==> config.mk <==
export PLATFORM = asap7
export DESIGN_NAME = regfile_sb
export DESIGN_NICKNAME = d
export VERILOG_FILES = /design/src/rtl/regfile_sb.sv
export SDC_FILE = /design/constraint.sdc
export NUM_CORES = 1
export LEC_CHECK = 0
export ABC_AREA = 1
export BUFFER_PORTS_ARGS = -buffer_cell BUFx2_ASAP7_75t_R
export CORE_AREA = 1 1 21.4 21.6
export CORNER = TC
export CTS_BUF_LIST = BUFx8_ASAP7_75t_R BUFx16f_ASAP7_75t_R
export DETAILED_ROUTE_END_ITERATION = 7
export DIE_AREA = 0 0 22.4 22.6
export PLACE_DENSITY = 0.78
export SYNTH_ARGS = -nofsm -noshare
export SYNTH_HDL_FRONTEND = slang
export SYNTH_SLANG_ARGS = --single-unit
==> constraint.sdc <==
# times in ps, capacitances in fF
create_clock -name Clk -period 470 [get_ports Clk]
set_input_delay 0 -clock Clk [delete_from_list [all_inputs] [get_ports Clk]]
set_output_delay 0 -clock Clk [all_outputs]
set_load 10 [all_outputs]
==> src/rtl/regfile_sb.sv <==
// Parametrised register file: two combinational read ports, zero register at
// address 0, transformed condition register T, write bypass and a pending-write scoreboard.
module regfile_sb #(
  parameter int DW     = 16,
  parameter int AW     = 4,
  parameter int T_ADDR = 8,
  parameter int T_MODE = 0,
  parameter int BYPASS = 1
) (
  input  logic          Clk,
  input  logic          Rst,
  input  logic          RegWre,
  input  logic [AW-1:0] WriteReg,
  input  logic [DW-1:0] WriteData,
  input  logic [AW-1:0] Rs,
  input  logic [AW-1:0] Rt,
  output logic [DW-1:0] ReadData1,
  output logic [DW-1:0] ReadData2,
  input  logic          IssueValid,
  input  logic [AW-1:0] IssueReg,
  input  logic          Flush,
  output logic          Busy1,
  output logic          Busy2,
  output logic [AW:0]   PendCnt,
  output logic          TFlag
);

  localparam int          DEPTH   = 2 ** AW;
  localparam logic [AW-1:0] T_IDX = AW'(T_ADDR);
  localparam logic [AW:0]   CNT_ONE = (AW + 1)'(1);

  logic [DW-1:0] r_q [DEPTH];
  logic [DW-1:0] r_d [DEPTH];
  logic [DEPTH-1:0] p_q, p_d;
  logic [AW:0]   pend_cnt_q, pend_cnt_d;

  logic          wr_en;
  logic          iss_en;
  logic [DW-1:0] t_val;
  logic [DW-1:0] wr_val;
  logic          cnt_inc;
  logic          cnt_dec;

  // Effective write value: only the T register sees the transform.
  always_comb begin
    wr_en  = RegWre && (WriteReg != '0);
    iss_en = IssueValid && (IssueReg != '0);
    if (T_MODE == 0) begin
      t_val = DW'(WriteData == '0);
    end else if (T_MODE == 1) begin
      t_val = DW'(WriteData[DW-1]);
    end else begin
      t_val = WriteData;
    end
    wr_val = (WriteReg == T_IDX) ? t_val : WriteData;
  end

  always_comb begin
    ReadData1 = r_q[Rs];
    Busy1     = p_q[Rs];
    if ((BYPASS != 0) && wr_en && (WriteReg == Rs)) begin
      ReadData1 = wr_val;
      Busy1     = 1'b0;
    end
    if (Rs == '0) begin
      ReadData1 = '0;
      Busy1     = 1'b0;
    end
  end

  always_comb begin
    ReadData2 = r_q[Rt];
    Busy2     = p_q[Rt];
    if ((BYPASS != 0) && wr_en && (WriteReg == Rt)) begin
      ReadData2 = wr_val;
      Busy2     = 1'b0;
    end
    if (Rt == '0) begin
      ReadData2 = '0;
      Busy2     = 1'b0;
    end
  end

  // Issue is applied after the write-clear so a new producer wins on the same register.
  always_comb begin
    r_d = r_q;
    if (wr_en) begin
      r_d[WriteReg] = wr_val;
    end
    p_d = p_q;
    if (Flush) begin
      p_d = '0;
    end else begin
      if (wr_en) begin
        p_d[WriteReg] = 1'b0;
      end
      if (iss_en) begin
        p_d[IssueReg] = 1'b1;
      end
    end
    p_d[0] = 1'b0;
  end

  // Counter tracks popcount(p) incrementally from the same set/clear events.
  always_comb begin
    cnt_inc    = iss_en && !p_q[IssueReg];
    cnt_dec    = wr_en && p_q[WriteReg] && !(iss_en && (IssueReg == WriteReg));
    pend_cnt_d = pend_cnt_q;
    if (Flush) begin
      pend_cnt_d = '0;
    end else if (cnt_inc && !cnt_dec) begin
      pend_cnt_d = pend_cnt_q + CNT_ONE;
    end else if (cnt_dec && !cnt_inc) begin
      pend_cnt_d = pend_cnt_q - CNT_ONE;
    end
  end

  always_ff @(posedge Clk or negedge Rst) begin
    if (!Rst) begin
      for (int unsigned k = 0; k < DEPTH; k++) begin
        r_q[k] <= '0;
      end
      p_q        <= '0;
      pend_cnt_q <= '0;
    end else begin
      r_q        <= r_d;
      p_q        <= p_d;
      pend_cnt_q <= pend_cnt_d;
    end
  end

  assign PendCnt = pend_cnt_q;
  assign TFlag   = r_q[T_IDX][0];

endmodule
==> Word level (Yosys, flattened, before mapping) <==
Cells that the tools add are included.
{ "totals": {"output_inout_bits": 40, "word_cells": 100, "reg_bits": 276} }
{ "classes": {"n_reduce_logical": 23, "bitwise_logic": 6, "eq_ne": 4, "n_mux": 37, "addsub": 2, "order_cmp": 10} }
{ "op_table": {"columns": ["op", "count"], "rows": [
  ["256-bit bitwise mux", 1],
  ["16-bit 2-to-1 mux", 14],
  ["16-bit binary-select mux with 4-bit select", 2],
  ["16-bit demux with 4-bit select", 1],
  ["4-bit by 5-bit less-than comparator with 1-bit output, second input constant", 4],
  ["16-bit AND", 1],
  ["1-bit binary-select mux with 4-bit select", 4],
  ["16-bit zero test", 1],
  ["16-bit NOT", 1],
  ["16-bit OR", 1],
  ["5-bit >= comparator, second input constant", 3],
  ["5-bit 2-to-1 mux", 3],
  ["4-bit NOT with 5-bit output", 3],
  ["1-bit logical AND", 13],
  ["4-bit == test", 3],
  ["1-bit 2-to-1 mux", 10],
  ["1-bit demux with 4-bit select", 2],
  ["4-bit by 1-bit >= comparator with 1-bit output, second input constant", 2],
  ["4-bit zero test", 2],
  ["4-bit nonzero test", 2],
  ["5-bit by 1-bit adder with 5-bit output, second input constant", 1],
  ["5-bit by 1-bit less-than comparator with 1-bit output, second input constant", 1],
  ["5-bit by 1-bit subtractor with 5-bit output, second input constant", 1],
  ["4-bit == test, second input constant", 1],
  ["2 further kinds", 5]
]} }

==> Depth between registers and ports, before layout <==
Gate-level depths: netlist of the first run.
{ "logic_depth": {"word_depth": 11, "depth_mapped": 17} }

==> Least setup slack after synthesis of the first run <==
Ideal clock, no wire load.
{ "synth_path": {"kind": "reg2reg", "from": "reg p_q[3]", "to": "reg pend_cnt_q[3], in the netlist PendCnt[3]", "path_stages_with_launch": 15, "arrival_ps": 378.2, "required_time_ps": 442.3, "path_buffers": 0, "setup_time_ps": 27.7, "path_slack_ps": 64.2, "cell_sequence": "DFFASRHQNx1 > INVx1 > NAND2x1 > AOI21x1 > OAI21x1 > NAND3x1 > NOR2x2 > NAND2x2 > INVx1 > FAx1 > INVx1 > FAx1 > XOR2x2 > XOR2x2 > OAI22x1"} }
{ "synth_via": {"elab_chain_cells": 8, "word_cells_on_any_way": 15, "cone_classes": "6 x mux; 9 x reduce/logical"} }
{ "synth_rtl": {"columns": ["item", "line_no", "source"], "rows": [
  ["from (decl)", "34", "logic [DEPTH-1:0] p_q, p_d;"],
  ["from (signal assigned)", "127", "p_q <= p_d;"],
  ["1-bit binary-select mux with 4-bit select", "107", "cnt_dec = wr_en && p_q[WriteReg] && !(iss_en && (IssueReg == WriteReg));"],
  ["1-bit 2-to-1 mux (implied by the code)", "107", null],
  ["1-bit logical AND (2 in series)", "107", null],
  ["1-bit zero test", "111", "end else if (cnt_inc && !cnt_dec) begin"],
  ["1-bit logical AND", "111", null],
  ["5-bit 2-to-1 mux", "111", null],
  ["5-bit 2-to-1 mux", "109", "if (Flush) begin"],
  ["to (signal assigned)", "128", "pend_cnt_q <= pend_cnt_d;"],
  ["to (decl)", "35", "logic [AW:0] pend_cnt_q, pend_cnt_d;"]
]} }
Several ways; a longest one is shown, not always the timed one. The select of a mux whose other input is x is not followed.
A chain may end at the register's enable or synchronous reset.

==> Worst setup path after layout of the first run <==
{ "layout_path": {"from": "reg p_q[5]", "to": "reg pend_cnt_q[3], in the netlist PendCnt[3]"} }
The elaborated chain is that of the path after synthesis.

==> impl_metrics.py, run 1 <==
metrics = {
    "critical_path": {
        "crit_arrival_ps": 496,
        "cpPeakStageDelay_ps": 79,
        "path_cells": "INVx1, NAND2x1, AOI21x1, OAI21x1, NAND2x1, OAI21x1, NAND2x2, INVx1, FAx1, INVx1, FAx1, XOR2x2, XOR2x2, OAI22x1",
        "path_max_fanout": 5,
        "criticalPathCategory": "reg -> reg",
        "start_kind": "flip-flop",
        "crit_top_cell": "INVx1",
        "cp-end-kind": "flip-flop",
        "critPathRequiredTime_ps": 531,
        "crit_slowest_cell": "DFFASRHQNx1",
    },
    "placement": {
        "gp_congestion": 0.621,
        "io_buffers": 76,
        "post-place-ws_ps": 39.1,
        "place_area_um2": 272,
        "placed_cells": 2341,
        "hpwl_um": 4660,
    },
    "clocking": {
        "cts.clk_slew.worst_paths_ps": 16,
        "cts.htree.levels": 2,
        "cts.sinks": 260,
        "cts_tree": "built",
        "cts_hold_buf": 35,
        "clockBufferDepth": 3,
        "cts_buffers": 34,
        "cts-root-buf": "BUFx8",
        "clk_latency_ps": 83,
        "cts_setup_buffers": 0,
    },
    "sta": {
        "tightestPinTransition_ps": 224,
        "slew_headroom_pct": 29.9,
        "hold_viol": 0,
        "fin_crit_ps": 434,
        "fin_tns_setup_ps": 0,
        "rsz0062_at_grt": "false",
        "hold_slack_ps": 5.46,
        "worst_slack_ps": 35.6,
        "fmax_ghz": 2.30,
        "drv_slew": 0,
        "worst_clock_skew_ps": 2.56,
        "finalSetupViolCount": 0,
        "min_period_over_period_pct": 92.4,
    },
    "detailed_routing": {
        "vias": 20800,
        "wl_m2_um": 2100,
        "top_layer": "M6",
        "m3_length_um": 3660,
        "post_drt_wl_per_cell_um": 2.99,
        "first_pass_iters": 4,
        "ant_nets": 0,
        "drcViolationCount": 0,
        "drt_iter0_markers": 644,
        "routed_wl_um": 7290,
        "viasPerCell": 8.54,
        "dr_wl_m4_um": 1360,
    },
    "floorplan": {
        "initial_core_util_pct": 61.7,
        "core_um2": 418,
        "die_y_um": 22.6,
        "dieArea_um2": 506,
        "die_x_um": 22.4,
        "ioPinCount": 77,
        "num_rows": 76,
    },
    "final_layout": {
        "num_antenna_cells": 0,
        "area_growth_pct": 10.2,
        "final_cell_mix": "426 x AO21x1, 260 x DFFASRHQNx1, 260 x TIEHIx1, 210 x NOR2x1, 192 x INVx1",
        "final_util_pct": 68.0,
        "final_common_cell": "AO21x1",
        "nNetsFinal": 2300,
        "drive_gt1_share_pct": 22.1,
        "fillers": 2216,
        "stdcell_count": 2436,
        "fin_area_um2": 284,
    },
    "synth": {
        "syn-instance-count": 1949,
        "synth_area_um2": 258,
        "yosysSeqAreaShare_pct": 38.3,
        "synth_area_per_cell_um2": 0.132,
        "synth_warnings": 1,
        "ys.flop_type": "DFFASRHQNx1",
        "ys_ff_latch": 260,
        "ys_types": 38,
        "async_reset_ff_share_pct": 100,
    },
    "global_routing": {
        "grt_max_degree": 100,
        "grt_pass1_wl_um": 10800,
        "grt_overflow": 0,
        "track_usage_pct": 17.3,
        "grt_pass1_vias": 18300,
    },
    "flow_run": {
        "maxCapViolCount": 0,
    },
    "power": {
        "p_leak_nw": 193,
        "p_per_area_nw_per_um2": 7160,
        "finalPower_mw": 2.03,
        "ir_drop_uv": 4200,
    },
    "run_status": {
        "status": "completed",
    },
    "min_path": {
        "hold_path.class": "in -> reg",
    },
}
==> state kept, by name, indices dropped and copies added (netlist names) <==
name,cells
PendCnt,5
TFlag,1
p_q,15
r_q,239
==> where the power goes <==
| group | leakage, nW | internal (mW) | switching, mW |
|---|---|---|---|
| Combinational | 136 | 0.243 | 0.357 |
| Clock | 11.7 | 0.343 | 0.248 |
| Sequential | 45.7 | 0.729 | 0.111 |
| Total | 193 | 1.32 | 0.716 |
==> worst paths after layout <==
check                                start    endpoint  slack, ps  cells after the start
max in group asynchronous              Rst     r_q[61]        352                      7
min in group asynchronous              Rst    r_q[153]          7                      6
worst min register to register    r_q[126]    r_q[126]         61                      1
worst min-delay path            IssueValid      p_q[8]          5                      5
worst max register to register      p_q[5]  PendCnt[3]         36                     14
worst max-delay path                p_q[5]  PendCnt[3]         36                     14
==> layout make-up <==
| type | count | area [µm²] | area share, % |
|---|---|---|---|
| clock buffer | 45 | 8.16 | 2.88 |
| clock inverter | 14 | 0.671 | 0.236 |
| inverter | 202 | 9.29 | 3.27 |
| multi-input combinational | 1327 | 136 | 48.1 |
| sequential | 260 | 98.6 | 34.7 |
| tap | 152 | 4.43 | 1.56 |
| tie | 260 | 11.4 | 4.00 |
| timing repair buffer | 176 | 15.0 | 5.28 |
==> Yosys cell counts (all sizes together), types with 3 or more instances <==
master / number / share of area (%)
AO221: 41 / 2.3
AO22: 3 / 0.15
NAND3: 5 / 0.31
AND2: 138 / 4.7
OAI21: 49 / 2.2
BUF: 159 / 5.1
OA211: 16 / 0.72
XOR2: 8 / 0.50
AOI221: 57 / 4.5
XNOR2: 6 / 0.38
AOI21: 172 / 7.8
OA21: 81 / 3.2
OR3: 9 / 0.31
NAND2: 64 / 2.3
OAI22: 3 / 0.17
NOR2: 215 / 7.4
DFFASRHQN: 260 / 38
INV: 202 / 3.6
AO32: 18 / 0.82
OR4: 4 / 0.16
AO21: 426 / 14
AND3: 6 / 0.20
==> cells by family (layout without fill, tap and decap cells) <==
| kind of cell | Yosys count | count (layout) | share of synthesized area [%] |
|---|---|---|---|
| simple gates | 444 | 444 | 15.5 |
| flops | 260 | 260 | 38.3 |
| compound gates | 867 | 867 | 36.4 |
| buf+inv | 361 | 437 | 8.73 |
| other cells | 1 | 260 | 0.0170 |
| fa+ha+maj | 2 | 2 | 0.158 |
| xor+xnor | 14 | 14 | 0.877 |
==> critical path: cells and delay by family, from the launching register on <==
| kind | cells | cell delay (ps) |
|---|---|---|
| compound gates | 4 | 64 |
| xor+xnor | 2 | 62 |
| fa+ha+maj | 2 | 70 |
| buf+inv | 3 | 74 |
| flops | 1 | 79 |
| simple gates | 3 | 61 |
==> metal layers <==
layer,vias up,GRT usage (%)
M1,7021,-
M2,11300,40.0
M3,2257,36.6
M4,203,5.00
M5,4,2.70
M6,0,0
M7,-,0
Power figures use the tool's default switching activity.
==> inputs of run 2 (changes only) <==
CTS_CLUSTER_DIAMETER = 8   (was unset)
SETUP_SLACK_MARGIN = 2.0   (was unset)
clock period = 480 ps   (was 470 ps; I/O delays follow)
==> run 2 against run 1 <==
  * The flow now finishes with violations (negative hold slack)
  * Flip-flop and latch count stayed put
  * Cell count is 0.62% lower
  * Clock skew is 0.091 ps lower
  * First-iteration DRC count is 6.8% lower
  * Fmax is 1.7% higher
  * Hold slack worse by 8.4 ps
  * Total power is 1.5% lower
  * Largest cell class unchanged
  * Highest routed layer unchanged
==> impl_metrics.py, run 2 (synthesis results as in run 1) <==
metrics = {
    "run_status": {
        "status": "finished with violations",
        "violations": "negative hold slack",
    },
    "sta": {
        "rsz0062_at_grt": "false",
        "tightestPinTransition_ps": 216,
        "hold_viol": 5,
        "finalSetupViolCount": 0,
        "fin_tns_setup_ps": 0,
        "hold_slack_ps": -2.93,
        "min_period_over_period_pct": 89.0,
        "worst_slack_ps": 52.8,
        "fmax_ghz": 2.34,
        "fin_crit_ps": 427,
        "worst_clock_skew_ps": 2.46,
        "drv_slew": 0,
        "slew_headroom_pct": 32.4,
    },
    "detailed_routing": {
        "drt_iter0_markers": 600,
        "routed_wl_um": 7290,
        "viasPerCell": 8.54,
        "vias": 20700,
        "first_pass_iters": 4,
        "ant_nets": 0,
        "drcViolationCount": 0,
        "post_drt_wl_per_cell_um": 3.01,
    },
    "placement": {
        "post-place-ws_ps": 43.7,
        "io_buffers": 76,
        "hpwl_um": 4630,
        "placed_cells": 2333,
        "gp_congestion": 0.635,
    },
    "floorplan": {
        "num_rows": 76,
        "die_x_um": 22.4,
        "dieArea_um2": 506,
        "core_um2": 418,
        "ioPinCount": 77,
        "die_y_um": 22.6,
        "initial_core_util_pct": 61.7,
    },
    "final_layout": {
        "final_util_pct": 67.7,
        "area_growth_pct": 9.71,
        "multi_input_area_um2": 136,
        "seq_area_um2": 98.6,
        "final_cell_mix": "426 x AO21x1, 260 x DFFASRHQNx1, 260 x TIEHIx1, 210 x NOR2x1, 186 x INVx1",
        "stdcell_count": 2421,
        "num_antenna_cells": 0,
        "final_common_cell": "AO21x1",
        "top_register": "r_q",
        "nNetsFinal": 2287,
        "fillers": 2262,
        "drive_gt1_share_pct": 21.8,
        "largest_reg_flops": 239,
    },
    "critical_path": {
        "crit_path_end": "PendCnt[3]",
        "cpPeakStageDelay_ps": 70,
        "rrSetupSlack_ps": 53,
        "ff2ff_path_depth": 14,
        "start_kind": "flip-flop",
        "path_max_fanout": 5,
        "crit_top_cell": "INVx1",
        "criticalPathCategory": "reg -> reg",
        "r2r-end": "PendCnt[3]",
        "critPathRequiredTime_ps": 542,
        "cp-startpoint": "p_q[3]",
        "timing.rr.start": "p_q[3]",
        "crit_slowest_cell": "DFFASRHQNx1",
        "crit_arrival_ps": 490,
        "cp-end-kind": "flip-flop",
        "path_cells": "INVx1, NAND2x1, AOI21x1, OAI21x1, NAND3x1, NOR2x2, NAND2x2, INVx1, FAx1, INVx1, FAx1, XOR2x2, XOR2x2, OAI22x1",
    },
    "clocking": {
        "cts.htree.levels": 2,
        "cts_buffers": 35,
        "clk_latency_ps": 83,
        "clockBufferDepth": 3,
        "cts_tree": "built",
        "cts-root-buf": "BUFx8",
        "cts.sinks": 260,
        "cts.clk_slew.worst_paths_ps": 15,
    },
    "global_routing": {
        "grt_max_degree": 118,
        "grt_pass1_wl_um": 10700,
        "track_usage_pct": 17.1,
        "grt_overflow": 0,
        "grt_pass1_vias": 18300,
    },
    "power": {
        "p_leak_nw": 191,
        "p_per_area_nw_per_um2": 7080,
        "finalPower_mw": 2.00,
        "ir_drop_uv": 3280,
    },
    "min_path": {
        "hold_path.class": "in -> async",
    },
    "flow_run": {
        "maxCapViolCount": 0,
    },
}
==> run 2: cell count changes in the layout (fill, tap and decap cells not counted), moves of 2 or more <==
cell	change
BUFx8	+4
INVx2	+2
INVx1	-6
BUFx6f	-4
BUFx3	-5
BUFx2	-5
==> run 2: how the worst min path moves through the flow <==
stage | cells after the start | endpoint | start
2_1_floorplan | 0 | PendCnt[0] | Rst
4_1_cts | 5 | r_q[89] | WriteData[9]
3_3_place_gp | 1 | r_q[233] | Rst
6_report | 5 | r_q[201] | Rst
5_1_grt | 5 | r_q[201] | Rst
3_5_place_dp | 1 | r_q[233] | Rst
==> run 2: cell type report <==
class	count	share of cell area (%)
Tie cell	260	4.02
Tap cell	152	1.57
Timing Repair Buffer	162	4.73
Multi-Input combinational cell	1327	48.3
Clock inverter	10	0.196
Clock buffer	48	3.02
Inverter	202	3.29
Sequential cell	260	34.9
==> run 2: timing repair <==
action | 4_1_cts | 5_1_grt
hold buffers | 30 | 0
hold endpoints to repair | 141 | 0
setup buffers | 0 | 0
==> run 2: per-layer routing <==
metal	part of all wire, %	vias to the layer above	GRT usage, %	wire length [µm]
M7	0	-	0	0
M6	0.14	0	0	10
M5	3.0	12	3.63	216
M4	20	242	6.06	1430
M3	49	2210	35.7	3590
M2	28	11200	38.6	2040
M1	-	6993	-	-
==> run 2: stage by stage <==
stage | instance area [µm²] | hold slack (ps)
3_5_place_dp | 271 | 21.6
3_3_place_gp | 271 | 20.6
2_1_floorplan | 269 | -21.2
4_1_cts | 283 | 0.0181
5_1_grt | 283 | 0.643
6_report | 283 | -2.93
==> run 2: worst max-delay path: cells and delay by family, from the launching register on <==
kind                       cells  cell delay [ps]
AOI/OAI and AO/OA              3               42
and+or+nand+nor                4               83
adders and majority gates      2               68
buffers and inverters          3               81
DFF                            1               70
xor gates and xnor gates       2               60
==> run 2: report_power, final <==
| group | total (mW) | switching, mW | internal, mW |
|---|---|---|---|
| sequential | 0.823 | 0.109 | 0.714 |
| combinational | 0.584 | 0.349 | 0.235 |
| clock | 0.594 | 0.246 | 0.349 |
==> inputs of run 3 (changes only) <==
CORE_AREA = 1 1 30.5 30.7   (was 1 1 21.4 21.6)
DIE_AREA = 0 0 31.5 31.7   (was 0 0 22.4 22.6)
PLACE_DENSITY = 0.43   (was 0.78)
==> run 3 against run 2 <==
  * The flow now finishes without violations
  * Sequential share of layout area is 1.3 points lower
  * Count of clock-buffer cells in the layout is 10 lower
  * Fmax is 0.28% higher
  * Utilization is 34 points lower
  * Sequential power hardly changed
  * Clock power is 43% higher
  * Global-route usage is 6.6 points lower
  * Total power is 13% higher
  * Clock skew is 1.0 ps higher
  * Hold slack better by 7.4 ps
  * Critical path type unchanged
  * Critical endpoint unchanged
==> impl_metrics.py, run 3 (synthesis results as in run 1) <==
metrics = {
    "run_status": {
        "status": "completed",
    },
    "final_layout": {
        "final_cell_mix": "426 x AO21x1, 260 x DFFASRHQNx1, 260 x TIEHIx1, 210 x NOR2x1, 182 x INVx1",
        "area_growth_pct": 13.9,
        "final_common_cell": "AO21x1",
        "fillers": 4324,
        "multi_input_area_um2": 136,
        "num_antenna_cells": 0,
        "seq_area_um2": 98.6,
        "drive_gt1_share_pct": 23.0,
        "nNetsFinal": 2314,
        "largest_reg_flops": 239,
        "stdcell_count": 2573,
        "top_register": "r_q",
    },
    "detailed_routing": {
        "ant_nets": 0,
        "first_pass_iters": 5,
        "drt_iter0_markers": 515,
        "vias": 20900,
        "drcViolationCount": 0,
        "post_drt_wl_per_cell_um": 3.47,
        "viasPerCell": 8.11,
        "routed_wl_um": 8930,
    },
    "min_path": {
        "hold_path.class": "in -> reg",
    },
    "floorplan": {
        "dieArea_um2": 999,
        "num_rows": 109,
        "die_y_um": 31.7,
        "die_x_um": 31.5,
        "initial_core_util_pct": 29.7,
        "core_um2": 866,
        "ioPinCount": 77,
    },
    "global_routing": {
        "grt_pass1_wl_um": 12500,
        "grt_max_degree": 94,
        "grt_overflow": 0,
        "grt_pass1_vias": 17800,
        "track_usage_pct": 10.6,
    },
    "placement": {
        "hpwl_um": 5730,
        "gp_congestion": 0.577,
        "placed_cells": 2468,
        "io_buffers": 76,
    },
    "critical_path": {
        "critPathRequiredTime_ps": 550,
        "rrSetupSlack_ps": 54,
        "cp-end-kind": "flip-flop",
        "crit_arrival_ps": 496,
        "criticalPathCategory": "reg -> reg",
        "path_max_fanout": 5,
        "start_kind": "flip-flop",
    },
    "sta": {
        "fin_tns_setup_ps": 0,
        "hold_viol": 0,
        "finalSetupViolCount": 0,
        "worst_clock_skew_ps": 3.47,
        "rsz0062_at_grt": "false",
        "slew_headroom_pct": 23.5,
        "drv_slew": 0,
        "fmax_ghz": 2.35,
        "fin_crit_ps": 426,
        "min_period_over_period_pct": 88.7,
        "tightestPinTransition_ps": 245,
    },
    "power": {
        "p_leak_nw": 202,
        "power.share.sequential_pct": 36.3,
        "p_switching_uw": 798,
        "finalPower_mw": 2.27,
        "p_per_area_nw_per_um2": 7740,
        "p_int_mw": 1.47,
        "clockPowerShare_pct": 37.4,
        "swShare_pct": 35.1,
        "ir_drop_uv": 2720,
        "p_comb_share_pct": 26.3,
    },
    "clocking": {
        "cts_buffers": 34,
        "cts_setup_buffers": 0,
        "cts.sinks": 260,
        "cts_tree": "built",
        "clockBufferDepth": 3,
        "cts-root-buf": "BUFx8",
        "cts.clk_slew.worst_paths_ps": 13,
        "clk_latency_ps": 93,
        "cts.htree.levels": 2,
    },
    "flow_run": {
        "maxCapViolCount": 0,
    },
}
==> run 3: power by group through the flow <==
| stage | clock network [mW] | logic [mW] | registers, mW |
|---|---|---|---|
| 2_1_floorplan | 0 | 0.485 | 0.817 |
| 3_3_place_gp | 0 | 0.587 | 0.831 |
| 3_5_place_dp | 0 | 0.589 | 0.832 |
| 4_1_cts | 0.859 | 0.597 | 0.823 |
| 5_1_grt | 0.885 | 0.626 | 0.832 |
| 6_report | 0.850 | 0.597 | 0.823 |
==> run 3: final cells by class <==
class                           instances  area share (%)
Clock buffer                           38            3.86
Clock inverter                         23           0.855
Inverter                              202            3.17
Multi-Input combinational cell       1327            46.5
Sequential cell                       260            33.6
Tap cell                              273            2.71
Tie cell                              260            3.88
Timing Repair Buffer                  190            5.42
==> run 3: per-layer routing <==
metal,vias to the layer above,wire (µm),global-route usage [%]
M1,7051,-,-
M2,12400,3700,26.0
M3,1255,4330,21.5
M4,138,744,2.37
M5,2,158,1.48
M6,0,0,0
M7,-,0,0
==> run 3: timing repair <==
| item | 4_1_cts | 5_1_grt |
|---|---|---|
| setup endpoints to repair | 0 | 0 |
| hold buffers | 44 | 0 |
| hold endpoints to repair | 268 | 0 |
==> run 3: metrics by stage <==
| step | utilization (%) | setup WS [ps] | area [µm²] | hold slack (ps) |
|---|---|---|---|---|
| 6_report | 33.9 | 54.0 | 293 | 4.48 |
| 5_1_grt | 33.9 | 35.4 | 293 | 2.45 |
| 4_1_cts | 33.9 | 55.9 | 293 | 0.294 |
| 3_5_place_dp | 31.9 | 52.4 | 276 | 17.9 |
| 3_3_place_gp | 31.9 | 56.3 | 276 | 18.0 |
| 2_1_floorplan | - | 74.2 | 269 | -21.2 |
==> run 3: path summary, 6_finish.rpt <==
| path | start | endpoint | cells past startpoint |
|---|---|---|---|
| min in group asynchronous | Rst | r_q[15] | 6 |
| worst max register to register | p_q[4] | PendCnt[3] | 14 |
| worst min-delay path | WriteData[8] | r_q[40] | 4 |
| worst min register to register | r_q[126] | r_q[126] | 1 |
| worst max-delay path | p_q[4] | PendCnt[3] | 14 |
| max in group asynchronous | Rst | r_q[177] | 7 |
==> run 3: worst max-delay path, stage by stage (launching register included) <==
cell,delay [ps]
DFFASRHQNx1,80
NOR2x1,25
INVx1,15
AOI21x1,15
OAI21x1,11
NAND2x1,18
OAI21x1,20
NAND2x2,30
INVx1,25
FAx1,36
INVx1,24
FAx1,30
XOR2x2,33
XOR2x2,27
OAI22x1,14
